[src/rtl/obstacle_spawner_if.sv]
// Handshake bundle between the game control, the spawn scheduler and the cactus object.
// The master drives frame/enable/active and the slave answers with the spawn request.
interface obstacle_spawner_if;
  logic       next_frame_i;
  logic       enable_i;
  logic       obstacle_active_i;
  logic       spawn_o;
  logic [1:0] rand_o;
  logic [7:0] spawn_count_o;

  modport master (
    output next_frame_i, enable_i, obstacle_active_i,
    input  spawn_o, rand_o, spawn_count_o
  );

  modport slave (
    input  next_frame_i, enable_i, obstacle_active_i,
    output spawn_o, rand_o, spawn_count_o
  );
endinterface

[src/rtl/obstacle_spawner.sv]
// Obstacle spawn scheduler: a free-running LFSR picks a randomized frame gap, after which
// a spawn request with a stable variant is held until the obstacle reports it went active.
module obstacle_spawner #(
  parameter logic [15:0] LFSR_SEED      = 16'hACE1,
  parameter int          MIN_GAP        = 30,
  parameter int          GAP_RANGE_LOG2 = 6
) (
  input  logic                clk_i,
  input  logic                rst_ni,
  obstacle_spawner_if.slave   bus
);

  localparam logic [15:0] SEED_EFF   = (LFSR_SEED == 16'h0000) ? 16'h0001 : LFSR_SEED;
  localparam logic [7:0]  EXTRA_MASK = 8'((1 << GAP_RANGE_LOG2) - 1);

  typedef enum logic [1:0] {
    IDLE  = 2'd0,
    GAP   = 2'd1,
    ARMED = 2'd2
  } state_t;

  state_t      state_q, state_d;
  logic [15:0] lfsr_q;
  logic [9:0]  gap_q, gap_d;
  logic [1:0]  rand_q, rand_d;
  logic [7:0]  cnt_q, cnt_d;
  logic        spawn_q, spawn_d;
  logic        active_prev_q;
  logic        ack;
  logic [9:0]  gap_load;

  function automatic logic [15:0] lfsr_step(input logic [15:0] l);
    return {l[0] ^ l[2] ^ l[3] ^ l[5], l[15:1]};
  endfunction

  // Masking the low byte keeps a zero-width random range legal (extra is then always 0).
  assign gap_load = 10'(MIN_GAP) + {2'b00, lfsr_q[7:0] & EXTRA_MASK};
  assign ack      = bus.obstacle_active_i & ~active_prev_q;

  always_ff @(posedge clk_i or negedge rst_ni) begin
    if (!rst_ni) begin
      lfsr_q        <= SEED_EFF;
      active_prev_q <= 1'b0;
    end else begin
      lfsr_q        <= lfsr_step(lfsr_q);
      active_prev_q <= bus.obstacle_active_i;
    end
  end

  always_ff @(posedge clk_i or negedge rst_ni) begin
    if (!rst_ni) begin
      state_q <= IDLE;
      gap_q   <= '0;
      rand_q  <= '0;
      cnt_q   <= '0;
      spawn_q <= 1'b0;
    end else begin
      state_q <= state_d;
      gap_q   <= gap_d;
      rand_q  <= rand_d;
      cnt_q   <= cnt_d;
      spawn_q <= spawn_d;
    end
  end

  // Disable dominates any acknowledge or frame pulse arriving in the same cycle.
  always_comb begin
    state_d = state_q;
    gap_d   = gap_q;
    rand_d  = rand_q;
    cnt_d   = cnt_q;
    if (!bus.enable_i) begin
      state_d = IDLE;
      gap_d   = '0;
    end else begin
      unique case (state_q)
        IDLE: begin
          gap_d   = gap_load;
          state_d = GAP;
        end
        GAP: begin
          if (gap_q == 10'd0) begin
            state_d = ARMED;
            rand_d  = lfsr_q[1:0];
          end else if (bus.next_frame_i) begin
            gap_d = gap_q - 10'd1;
          end
        end
        ARMED: begin
          if (ack) begin
            cnt_d   = cnt_q + 8'd1;
            gap_d   = gap_load;
            state_d = GAP;
          end
        end
        default: begin
          state_d = IDLE;
          gap_d   = '0;
        end
      endcase
    end
    spawn_d = (state_d == ARMED);
  end

  assign bus.spawn_o       = spawn_q;
  assign bus.rand_o        = rand_q;
  assign bus.spawn_count_o = cnt_q;

endmodule

[src/flat_wrapper.sv]
// flat-port wrapper written by rule: the top's interface ports become plain ports
module obstacle_spawner_flat 
#(
  parameter logic [15:0] LFSR_SEED      = 16'hACE1,
  parameter int          MIN_GAP        = 30,
  parameter int          GAP_RANGE_LOG2 = 6
)
  (clk_i, rst_ni, bus_next_frame_i, bus_enable_i, bus_obstacle_active_i, bus_spawn_o, bus_rand_o, bus_spawn_count_o);
  obstacle_spawner_if bus_i ();
  input  logic clk_i;
  input  logic rst_ni;
  input wire logic [$bits(bus_i.next_frame_i)-1:0] bus_next_frame_i;
  input wire logic [$bits(bus_i.enable_i)-1:0] bus_enable_i;
  input wire logic [$bits(bus_i.obstacle_active_i)-1:0] bus_obstacle_active_i;
  output wire logic [$bits(bus_i.spawn_o)-1:0] bus_spawn_o;
  output wire logic [$bits(bus_i.rand_o)-1:0] bus_rand_o;
  output wire logic [$bits(bus_i.spawn_count_o)-1:0] bus_spawn_count_o;
  assign bus_i.next_frame_i = bus_next_frame_i;
  assign bus_i.enable_i = bus_enable_i;
  assign bus_i.obstacle_active_i = bus_obstacle_active_i;
  assign bus_spawn_o = bus_i.spawn_o;
  assign bus_rand_o = bus_i.rand_o;
  assign bus_spawn_count_o = bus_i.spawn_count_o;
  obstacle_spawner #(.LFSR_SEED(LFSR_SEED), .MIN_GAP(MIN_GAP), .GAP_RANGE_LOG2(GAP_RANGE_LOG2)) u_core (.clk_i(clk_i), .rst_ni(rst_ni), .bus(bus_i));
endmodule
[config.mk]
export PLATFORM = ihp-sg13g2
export DESIGN_NAME = obstacle_spawner_flat
export DESIGN_NICKNAME = d
export VERILOG_FILES = /design/src/rtl/obstacle_spawner_if.sv /design/src/rtl/obstacle_spawner.sv /design/src/flat_wrapper.sv
export SDC_FILE = /design/constraint.sdc
export NUM_CORES = 1
export LEC_CHECK = 0
export BUFFER_PORTS_ARGS = -buffer_cell sg13g2_buf_4
export CAP_MARGIN = 20
export CORE_UTILIZATION = 45
export DETAILED_ROUTE_END_ITERATION = 8
export PLACE_DENSITY_LB_ADDON = 0.08
export SYNTH_ARGS = -nofsm -noshare
export SYNTH_HDL_FRONTEND = slang
export SYNTH_SLANG_ARGS = --single-unit
[constraint.sdc]
create_clock -name clk_i -period 1.3 [get_ports clk_i]
set_input_delay 0.195 -clock clk_i [delete_from_list [all_inputs] [get_ports clk_i]]
set_output_delay 0.195 -clock clk_i [all_outputs]
set_load 0.005 [all_outputs]
# Word-level counts from Yosys, hierarchy flattened
# Index checks and enable logic that the tools add are counted.
[totals]
register_bits = 40
latchBits = 0
mem_bits_rw = 0
mem_bits_ro = 0
inputBits = 5
elab_cells = 35
n_memories = 0
[op_classes]
add_sub_neg = 3
mul = 0
n_div = 0
order_cmp = 0
n_eq_ne = 6
n_shift = 0
mux = 9
bitwise_logic = 5
n_reduce_logical = 5
[ops]
columns = ["op", "count"]
rows = [
  ["$mux W10", 4],
  ["$pmux W10 S3", 1],
  ["$logic_not A10 Y1", 1],
  ["$sub A10 B1 Y10 const B", 1],
  ["$reduce_and A3 Y1", 3],
  ["$add A8 B1 Y8 const B", 1],
  ["$add A5 B6 Y7 const A", 1],
  ["$mux W2", 3],
  ["$ne A3 B3 Y1 const B", 2],
  ["$pmux W2 S3", 1],
  ["$eq A2 B2 Y1 const B", 2],
  ["$ne A3 B2 Y1 const B", 1],
  ["$xor A1 B1 Y1", 3],
  ["$eq A2 B1 Y1 const B", 1],
  ["$logic_not A2 Y1", 1],
  ["$and A1 B1 Y1", 1],
  ["$not A1 Y1", 1],
]

# Depth between registers and ports, before layout
# Gate-level depths: netlist of the first run.
[logic_depth]
ltp_word = 6
depth_mapped = 6

# Least setup slack after synthesis of the first run
# No wires, ideal clock.
[synth_timing]
kind = "reg2reg"
start = "register u_core.state_q[0]"
end = "register u_core.cnt_q[7], in the netlist u_core.bus.spawn_count_o[7]"
setup_time_ps = 122
arrival_ps = 959
setup_slack_ps = 219
path_stages_with_launch = 7
path_cell_list = "dfrbpq_1 buf_8 nand3b_1 nor3_2 and4_1 nand2_2 xnor2_1"
[synth_between]
elab_chain_len = 2
[synth_lines]
columns = ["item", "line_no", "source"]
rows = [
  ["start, declared", "obstacle_spawner.sv:22", "state_t state_q, state_d;"],
  ["start signal, assigned", "obstacle_spawner.sv:58", "state_q <= state_d;"],
  ["$eq A2 B2 Y1", "obstacle_spawner.sv:76", "unique case (state_q)"],
  ["$reduce_and A3 Y1 (no line)", "n/a", ""],
  ["end signal, assigned", "obstacle_spawner.sv:61", "cnt_q <= cnt_d;"],
  ["end, declared", "obstacle_spawner.sv:26", "logic [7:0] cnt_q, cnt_d;"],
]
# Every way passes these cells.
# A chain may end at the register's enable or synchronous reset.

# Final worst setup path of the first run
[layout_timing]
start = "register u_core.gap_q[0]"
end = "register u_core.gap_q[2]"
[layout_between]
elab_chain_len = 5
elab_cells_between_ends = 8
classes_between = "1 x add/sub; 1 x eq/ne; 4 x mux; 2 x reduce/logical"
[layout_lines]
columns = ["item", "line_no", "source"]
rows = [
  ["start, declared", "obstacle_spawner.sv:24", "logic [9:0] gap_q, gap_d;"],
  ["start signal, assigned", "obstacle_spawner.sv:59", "gap_q <= gap_d;"],
  ["$sub A10 B1 Y10", "obstacle_spawner.sv:86", "gap_d = gap_q - 10'd1;"],
  ["$mux W10", "obstacle_spawner.sv:85", "end else if (bus.next_frame_i) begin"],
  ["$mux W10", "obstacle_spawner.sv:82", "if (gap_q == 10'd0) begin"],
  ["$pmux W10 S3", "obstacle_spawner.sv:76", ""],
  ["$mux W10", "obstacle_spawner.sv:72", "if (!bus.enable_i) begin"],
]
# Parallel ways exist; a longest one is shown, timed or not. The select of a mux whose other input is x is not followed.

==> results of run 1 <==
-- worst min-delay path by stage --
stage	startpoint	to	slack (ns)	cells after the start
finish	bus_obstacle_active_i	u_core.active_prev_q$_DFF_PN0_	0.06	1
global route	bus_obstacle_active_i	u_core.active_prev_q$_DFF_PN0_	0.03	1
CTS	bus_obstacle_active_i	u_core.active_prev_q$_DFF_PN0_	0.05	1
detailed placement	u_core.lfsr_q[6]$_DFF_PN1_	u_core.lfsr_q[5]$_DFF_PN1_	0.19	0
global placement	u_core.lfsr_q[6]$_DFF_PN1_	u_core.lfsr_q[5]$_DFF_PN1_	0.18	0
floorplan	u_core.lfsr_q[11]$_DFF_PN1_	u_core.lfsr_q[10]$_DFF_PN1_	0.18	0
-- cell usage in the layout (no fill, tap or decap), drive strengths merged --
cell type | Yosys | final
or2 | 3 | 3
dfrbpq | 39 | 39
nor3 | 9 | 9
nand3b | 2 | 2
and4 | 1 | 1
and2 | 3 | 3
nand3 | 6 | 6
nor2b | 7 | 7
nor2 | 8 | 8
a21oi | 6 | 6
xnor2 | 12 | 12
and3 | 2 | 2
a22oi | 1 | 1
buf | 2 | 33
a21o | 2 | 2
xor2 | 3 | 3
nor4 | 3 | 3
o21ai | 18 | 18
or4 | 2 | 2
inv | 13 | 14
or3 | 5 | 5
nand2b | 3 | 3
nand2 | 12 | 12
-- Yosys cell counts, types with 3 or more instances --
cell,n
o21ai_1,18
nand3_1,6
xor2_1,3
or2_1,3
a21oi_1,6
inv_1,13
nor4_1,3
dfrbpq_1,39
nor2_1,8
xnor2_1,12
nand2_1,11
and2_1,3
nor3_2,4
or3_1,5
nor2b_1,7
nand2b_1,3
nor3_1,5
-- stage by stage --
stage | total power, W | util (%) | hold WS (ns)
2_1_floorplan | 0.00209 | - | 0.184
3_3_place_gp | 0.00222 | 51.3 | 0.184
3_5_place_dp | 0.00224 | 51.3 | 0.186
4_1_cts | 0.00276 | 53.3 | 0.0485
5_1_grt | 0.00287 | 53.4 | 0.0325
6_report | 0.00274 | 53.4 | 0.0573
-- sequential cells by signal (all words and copies together), names as in the netlist --
name and cells:
u_core.active_prev_q 1, u_core.bus.rand_o 2, u_core.bus.spawn_count_o 8, u_core.bus.spawn_o 1, u_core.gap_q 10, u_core.lfsr_q 16, u_core.state_q 1
-- kinds of logic (layout without fill, tap and decap cells) --
group,after synthesis,after routing,share of synthesized area [%]
and+or+nand+nor,66,66,20.7
DFF,39,39,60.9
buffers and inverters,15,47,3.30
xor gates and xnor gates,15,15,6.94
AOI/OAI and AO/OA,27,27,8.10
-- power groups by stage --
| stage | combinational, W | clock [W] | sequential, W |
|---|---|---|---|
| 2_1_floorplan | 0.000265 | 0 | 0.00183 |
| 3_3_place_gp | 0.000379 | 0 | 0.00185 |
| 3_5_place_dp | 0.000386 | 0 | 0.00185 |
| 4_1_cts | 0.000390 | 0.000535 | 0.00183 |
| 5_1_grt | 0.000435 | 0.000589 | 0.00184 |
| 6_report | 0.000388 | 0.000518 | 0.00183 |
-- area by class of cell --
cell class,count,area (sq um),share of cell area [%]
Clock inverter,1,5.44,0.155
Timing Repair Buffer,24,283,8.04
Multi-Input combinational cell,108,1120,31.8
Inverter,13,70.8,2.01
Sequential cell,39,1910,54.3
Clock buffer,9,131,3.71
-- per-layer routing --
metal   part of all wire, %  track usage [%]  wire [um]
Metal5                    0                0          0
Metal4                  1.6                0         75
Metal3                   47             8.68       2180
Metal2                   51             11.9       2400
-- what timing repair did --
action / 4_1_cts / 5_1_grt
endpoints found under the setup margin: 0 / 3
resized for setup: 0 / 0
hold buffers: 0 / 0
setup buffers: 0 / 1
==> reports/qor.csv, run 1 <==
metric,value,unit
tns,0,ns
path_clk_slew,0.05,ns
start_kind,flip-flop,
r2r-end,u_core.gap_q[2]$_DFFE_PN0P_,
grt_pass1_wl,7.68,mm
cp_num_cells,5,
critPathLaunch,u_core.gap_q[0]$_DFFE_PN0P_,
p_sw_share,19.9,%
dp_hpwl,3.50,mm
power_frac_comb,14.2,%
postRouteAntennaNets,0,
grt_pass1_vias,1260,
p_switching,0.000545,W
ios,16,
internal_power,0.00219,W
drt-initial-drc-count,73,
placed_cells,183,
placementRows,21,
die_h,118,um
yosysSeqAreaShare,60.9,%
cts_root_buf,buf_4,
irDropWorstVdd,5.98,mV
die_w,118,um
routed_via_density,6.10,
worstMarginPinSlew,0.238,ns
nets,200,
cp_slowest_cell,or4_1,
hold_class,primary input to flip-flop,
syn_inst,162,
cp-endpoint,u_core.gap_q[2]$_DFFE_PN0P_,
maxCapViolations,0,
reg2reg_from,u_core.gap_q[0]$_DFFE_PN0P_,
grt_setup_unrepaired,false,
taps,0,
stdcell_count,194,
grt_max_degree,9,
yosysTopAreaCellShare,60.9,%
fin_skew,0.00825,ns
cts_tree,done,
ys.flop_type,dfrbpq_1,
drv_slew,0,
outcome,"finished, final reports clean",
synth.area.top_cells,"dfrbpq_1 61%, xnor2_1 5.6%, o21ai_1 5.2%",
drcViolationCount,0,
grt_overflow_total,0,
track_usage,5.05,%
power-per-cell-area,777,nW/um^2
setup_slack,0.0896,ns
htreeDepth,3,
crit_arrival,1.31,ns
wl_per_cell,24.0,um
max_clock_freq,826,MHz
portBuffers,15,
setup_viol,0,
nFillCells,374,
clock-sinks,39,
rrSetupSlack,0.09,ns
syn-cell-area,3140,sq um
routed_wirelength,4.65,mm
required,1.40,ns
ys_ff_latch,39,
antenna_found_initial,0,
globalplace.congestion,0.468,
slowest_delay,0.31,ns
die_area,14000,sq um
postSynthAreaPerCell,19.4,sq um
fin_crit,1.21,ns
r2r_cells,5,
drtPass1Iterations,4,
finalCritPeriodShare,93.1,%
crit_path_end_kind,flip-flop,
diodes,0,
ys_warn_count,1,
vias,1183,
final_layout_size_suffix_gt1_share,14.9,%
crit_type,flip-flop to flip-flop,
p_clk_share,18.9,%
path_delay_family,simple AND/OR/NAND/NOR gates,
power_leakage,208,nW
yosysUniqueCellTypes,26,
post-place-ws,0.116,ns
placed_area,3380,sq um
clk_path_buf_depth,2,
path_buf_inv,0,
power.share.sequential,66.9,%
initial_core_util,47.6,%
path_cells,or4_1 > nor4_1 > nor3_2 > nand2_1 > o21ai_1,
syn_to_final_growth,12.3,%
fin_area,3520,sq um
core-area,6590,sq um
drv_fanout,0,
relSlewSlack,90.5,%
synth_nets,167,
yosysTopAreaCell,dfrbpq_1,
numCtsBuffers,9,
crit_fanout,8,
insertion_delay,0.23,ns
hold_viol,0,
Note: power is estimated with default switching activity, not from simulation.
==> run 2: changes to the inputs <==
--- a/config.mk
+++ b/config.mk
@@ -5,6 +5,7 @@
 export SDC_FILE = /design/constraint.sdc
 export NUM_CORES = 1
 export LEC_CHECK = 0
+export ABC_AREA = 1
 export BUFFER_PORTS_ARGS = -buffer_cell sg13g2_buf_4
 export CAP_MARGIN = 20
 export CORE_UTILIZATION = 45
==> reports/qor.csv, run 2 <==
metric,value,unit
worstMarginPinSlew,0.235,ns
htreeDepth,3,
nets,245,
crit_fanout,4,
grt_setup_unrepaired,true,
routed_via_density,5.51,
finalPower,0.00325,W
yosysMostFrequentCell,dfrbpq_1,
postSynthAreaPerCell,17.4,sq um
synth_commonest_cells,"39 x dfrbpq_1, 30 x inv_1, 24 x nand2_1, 19 x nand2_2, 13 x o21ai_1",
diodes,0,
power_frac_comb,24.6,%
setup_slack,0.0414,ns
final_common_cell,dfrbpq_1,
syn-cell-area,3270,sq um
postRouteAntennaNets,0,
relSlewSlack,90.6,%
placementRows,22,
vias,1316,
required,1.41,ns
final_cell_mix,"38 x dfrbpq_1, 31 x inv_1, 25 x buf_4",
taps,0,
irDropWorstVdd,7.13,mV
hold_class,primary input to flip-flop,
p_switching,0.000799,W
outcome,"finished, final reports clean",
power.share.sequential,59.9,%
insertion_delay,0.22,ns
final_layout_size_suffix_gt1_share,24.7,%
placed_cells,225,
synth_nets,193,
fin_crit,1.26,ns
portBuffers,15,
crit_type,flip-flop to flip-flop,
yosysUniqueCellTypes,21,
p_clk_share,15.5,%
die_w,120,um
tns,0,ns
fin_skew,0.00632,ns
synth.area.top_cells,"dfrbpq_1 59%, nand2_2 6.3%, nand2_1 5.3%",
die_h,120,um
cts_root_buf,buf_4,
finalCritPeriodShare,96.8,%
max_clock_freq,795,MHz
ys_ff_latch,39,
fin_area,3820,sq um
regMostFlops,u_core.lfsr_q,
numCtsBuffers,9,
yosysTopAreaCellShare,58.5,%
ys_warn_count,1,
drv_slew,0,
ys.flop_type,dfrbpq_1,
yosysSeqAreaShare,58.5,%
drtPass1Iterations,4,
drt-initial-drc-count,56,
start_kind,flip-flop,
holdPathStages,1,
power-per-cell-area,850,nW/um^2
crit_arrival,1.37,ns
yosysTopAreaCell,dfrbpq_1,
grt_pass1_wl,8.52,mm
grt_overflow_total,0,
p_sw_share,24.6,%
maxCapViolations,0,
cts-hold-fix-buffers,0,
syn_inst,188,
setup_viol,0,
stdcell_count,239,
grt_pass1_vias,1440,
power_leakage,221,nW
drv_fanout,0,
routed_wirelength,4.91,mm
die_area,14400,sq um
core-area,7030,sq um
ios,16,
largest_reg_flops,16,
dp_hpwl,3.86,mm
syn_to_final_growth,16.9,%
clk_path_buf_depth,2,
clock-sinks,39,
r2r_cells,9,
post-place-ws,0.0522,ns
path_clk_slew,0.04,ns
antenna_found_initial,0,
grt_max_degree,9,
placed_area,3640,sq um
drcViolationCount,0,
wl_per_cell,20.5,um
initial_core_util,46.5,%
cts_tree,done,
globalplace.congestion,0.471,
internal_power,0.00245,W
hold_viol,0,
crit_path_end_kind,flip-flop,
track_usage,5.47,%
==> run 2: changes by cell type after synthesis, sizes merged, moves of 4 or more <==
cell	before	now
nand4	0	10
o21ai	18	13
nand2	12	43
or3	5	0
inv	13	32
xnor2	12	8
==> run 2: power by group through the flow <==
stage	Sequential (W)	Combinational [W]	Clock (W)
global route	0.00196	0.000911	0.000581
global placement	0.00196	0.000753	0
detailed placement	0.00196	0.000766	0
finish	0.00194	0.000798	0.000504
CTS	0.00195	0.000770	0.000529
floorplan	0.00194	0.000503	0
==> run 2: logic make-up after synthesis <==
family          share of synthesized area [%]
simple gates                             23.7
flops                                    58.5
buf+inv                                  6.61
compound gates                           5.83
xor+xnor                                 5.33
==> run 2: layout make-up <==
cell class	instances	area (sq um)
fillers	395	3210
flip-flops and latches	39	1910
multi-input cells	115	1140
repair buffers	43	452
inverters	32	178
clock buffers	9	131
clock inverters	1	5.44
==> run 2: worst max-delay path: stages (launching register included) <==
cell,delay [ns]
dfrbpq_1,0.19
inv_1,0.07
nand4_1,0.15
buf_1,0.11
nor4_2,0.14
nand4_1,0.16
buf_2,0.12
buf_2,0.09
nand4_1,0.06
nand2_2,0.05
==> run 2: metal layers <==
| metal | vias to the layer above | GRT usage (%) | wire [um] |
|---|---|---|---|
| Metal5 | - | 0 | 0 |
| Metal2 | 567 | 14.4 | 2880 |
| Metal4 | 0 | 0.0331 | 73 |
| Metal1 | 735 | - | - |
| Metal3 | 14 | 8.18 | 1950 |
==> run 2: per-stage QoR <==
stage | hold slack (ns) | util [%]
after floorplan | 0.184 | -
after global placement | 0.186 | 51.8
after detailed placement | 0.184 | 51.8
after CTS | 0.0519 | 53.7
after global routing | 0.0379 | 54.3
final | 0.0659 | 54.3
==> run 2: worst paths after layout <==
check                                       startpoint                                       to  slack (ns)
setup / recovery           u_core.gap_q[2]$_DFFE_PN0P_              u_core.gap_q[2]$_DFFE_PN0P_        0.04
max in group asynchronous                       rst_ni           u_core.active_prev_q$_DFF_PN0_        0.77
hold reg to reg            u_core.lfsr_q[11]$_DFF_PN1_              u_core.lfsr_q[10]$_DFF_PN1_        0.19
setup reg to reg           u_core.gap_q[2]$_DFFE_PN0P_              u_core.gap_q[2]$_DFFE_PN0P_        0.04
hold / removal                   bus_obstacle_active_i           u_core.active_prev_q$_DFF_PN0_        0.07
min in group asynchronous                       rst_ni  u_core.bus.spawn_count_o[3]$_DFFE_PN0P_        0.17
==> run 2: repair_timing <==
item                                    CTS  global route
resized for setup                         0             5
endpoints found under the setup margin    0            12
setup buffers                             0             4
==> run 3: changes to the inputs <==
--- a/config.mk
+++ b/config.mk
@@ -8,7 +8,9 @@
 export ABC_AREA = 1
 export BUFFER_PORTS_ARGS = -buffer_cell sg13g2_buf_4
 export CAP_MARGIN = 20
+export CORE_MARGIN = 25
 export CORE_UTILIZATION = 45
+export CTS_BUF_LIST = sg13g2_buf_4 sg13g2_buf_8 sg13g2_buf_16
 export DETAILED_ROUTE_END_ITERATION = 8
 export PLACE_DENSITY_LB_ADDON = 0.08
 export SYNTH_ARGS = -nofsm -noshare
==> reports/qor.csv, run 3 (synthesis gave the netlist of run 2 again) <==
metric,value,unit
required,1.40,ns
grt_pass1_vias,1431,
multi_input_area,1150,sq um
initial_core_util,46.5,%
cts_tree,done,
hold_class,primary input to flip-flop,
grt_setup_unrepaired,true,
globalplace.congestion,0.470,
setup_slack,0.0121,ns
grt_pass1_wl,8.38,mm
drt-initial-drc-count,56,
insertion_delay,0.23,ns
htreeDepth,3,
worstMarginPinSlew,0.267,ns
drtPass1Iterations,4,
final_cell_mix,"37 x dfrbpq_1, 30 x inv_1, 25 x buf_4",
timing.hold.ws,0.0645,ns
maxCapViolations,0,
dp_hpwl,3.94,mm
wl_per_cell,21.8,um
die_area,18300,sq um
core-area,7030,sq um
postRouteAntennaNets,0,
crit_type,flip-flop to flip-flop,
fin_crit,1.29,ns
routed_via_density,5.76,
crit_arrival,1.39,ns
drv_slew,0,
start_kind,flip-flop,
outcome,"finished, final reports clean",
nets,245,
die_h,135,um
power_leakage,223,nW
taps,0,
final_layout_size_suffix_gt1_share,25.5,%
post-place-ws,0.0607,ns
crit_path_end_kind,flip-flop,
antenna_found_initial,0,
final_common_cell,dfrbpq_1,
track_usage,4.26,%
hold_viol,0,
diodes,0,
portBuffers,15,
setup_viol,0,
crit_fanout,4,
regMostFlops,u_core.lfsr_q,
routed_wirelength,5.20,mm
relSlewSlack,89.4,%
fin_skew,0.00621,ns
grt_max_degree,9,
nFillCells,390,
drv_fanout,0,
drcViolationCount,0,
syn_to_final_growth,17.1,%
clk_path_buf_depth,2,
max_clock_freq,776,MHz
irDropWorstVdd,8.59,mV
finalCritPeriodShare,99.1,%
power-per-cell-area,862,nW/um^2
numCtsBuffers,9,
ios,16,
cts_root_buf,buf_4,
seqCellArea,1910,sq um
largest_reg_flops,16,
grt_overflow_total,0,
vias,1376,
placementRows,22,
path_clk_slew,0.04,ns
die_w,135,um
clock-sinks,39,
-- run 3: cell types whose count changed in the layout (fill, tap and decap cells not counted) --
cell,delta
buf_1,+2
buf_2,-2
dfrbpq_1,-1
dfrbpq_2,+1
inv_1,-1
inv_2,+1
nand2_1,-2
nand2_2,+2
-- run 3: final timing paths --
path	startpoint	end	slack, ns	cells after the start
worst min-delay path	bus_obstacle_active_i	u_core.active_prev_q$_DFF_PN0_	0.06	1
worst max-delay path	u_core.gap_q[1]$_DFFE_PN0P_	u_core.gap_q[7]$_DFFE_PN0P_	0.01	9
worst max register to register	u_core.gap_q[1]$_DFFE_PN0P_	u_core.gap_q[7]$_DFFE_PN0P_	0.01	9
min in group asynchronous	rst_ni	u_core.bus.spawn_count_o[7]$_DFFE_PN0P_	0.29	2
max in group asynchronous	rst_ni	u_core.gap_q[6]$_DFFE_PN0P_	0.80	2
worst min register to register	u_core.lfsr_q[6]$_DFF_PN1_	u_core.lfsr_q[5]$_DFF_PN1_	0.19	0
-- run 3: final cells by class --
class,instances,share of cell area [%]
Inverter,32,4.70
Multi-Input combinational cell,115,30.0
Clock buffer,9,3.42
Timing Repair Buffer,43,11.7
Sequential cell,39,50.0
Clock inverter,1,0.142
-- run 3: per-stage QoR --
stage / setup TNS (ns) / power, W / std cells / cell area, sq um / utilization [%]
3_5_place_dp: 0 / 0.00272 / 224 / 3620 / 51.5
5_1_grt: -0.912 / 0.00348 / 239 / 3820 / 54.4
6_report: 0 / 0.00330 / 239 / 3820 / 54.4
3_3_place_gp: 0 / 0.00271 / 224 / 3620 / 51.5
4_1_cts: 0 / 0.00324 / 234 / 3760 / 53.5
2_1_floorplan: 0 / 0.00245 / 188 / 3270 / -
-- run 3: critical path, cell delays in order (launching register included) --
cell	delay, ns
dfrbpq_2	0.20
nor2_2	0.07
nand4_1	0.13
buf_4	0.11
nor4_2	0.14
nand4_1	0.19
nand3_1	0.12
buf_2	0.13
nand2_2	0.05
nand2_2	0.03
-- run 3: timing repair --
| item | CTS | global route |
|---|---|---|
| setup buffers | 0 | 5 |
| endpoints found under the setup margin | 0 | 13 |
| hold buffers | 0 | 0 |
| resized for setup | 0 | 9 |
-- run 3: routing by layer --
layer   wire (um)  global-route usage, %  vias to the layer above  part of all wire, %
Metal1          -                      -                      735                    -
Metal2       2930                   10.9                      607                   56
Metal3       2130                   6.63                       34                   41
Metal4        140                      0                        0                  2.7
Metal5          0                      0                        -                    0
-- run 3: where the power goes --
group	switching (W)	internal, W	total (W)
clock	0.000253	0.000255	0.000509
combinational	0.000462	0.000375	0.000837
sequential	0.000112	0.00184	0.00195
total	0.000827	0.00247	0.00330
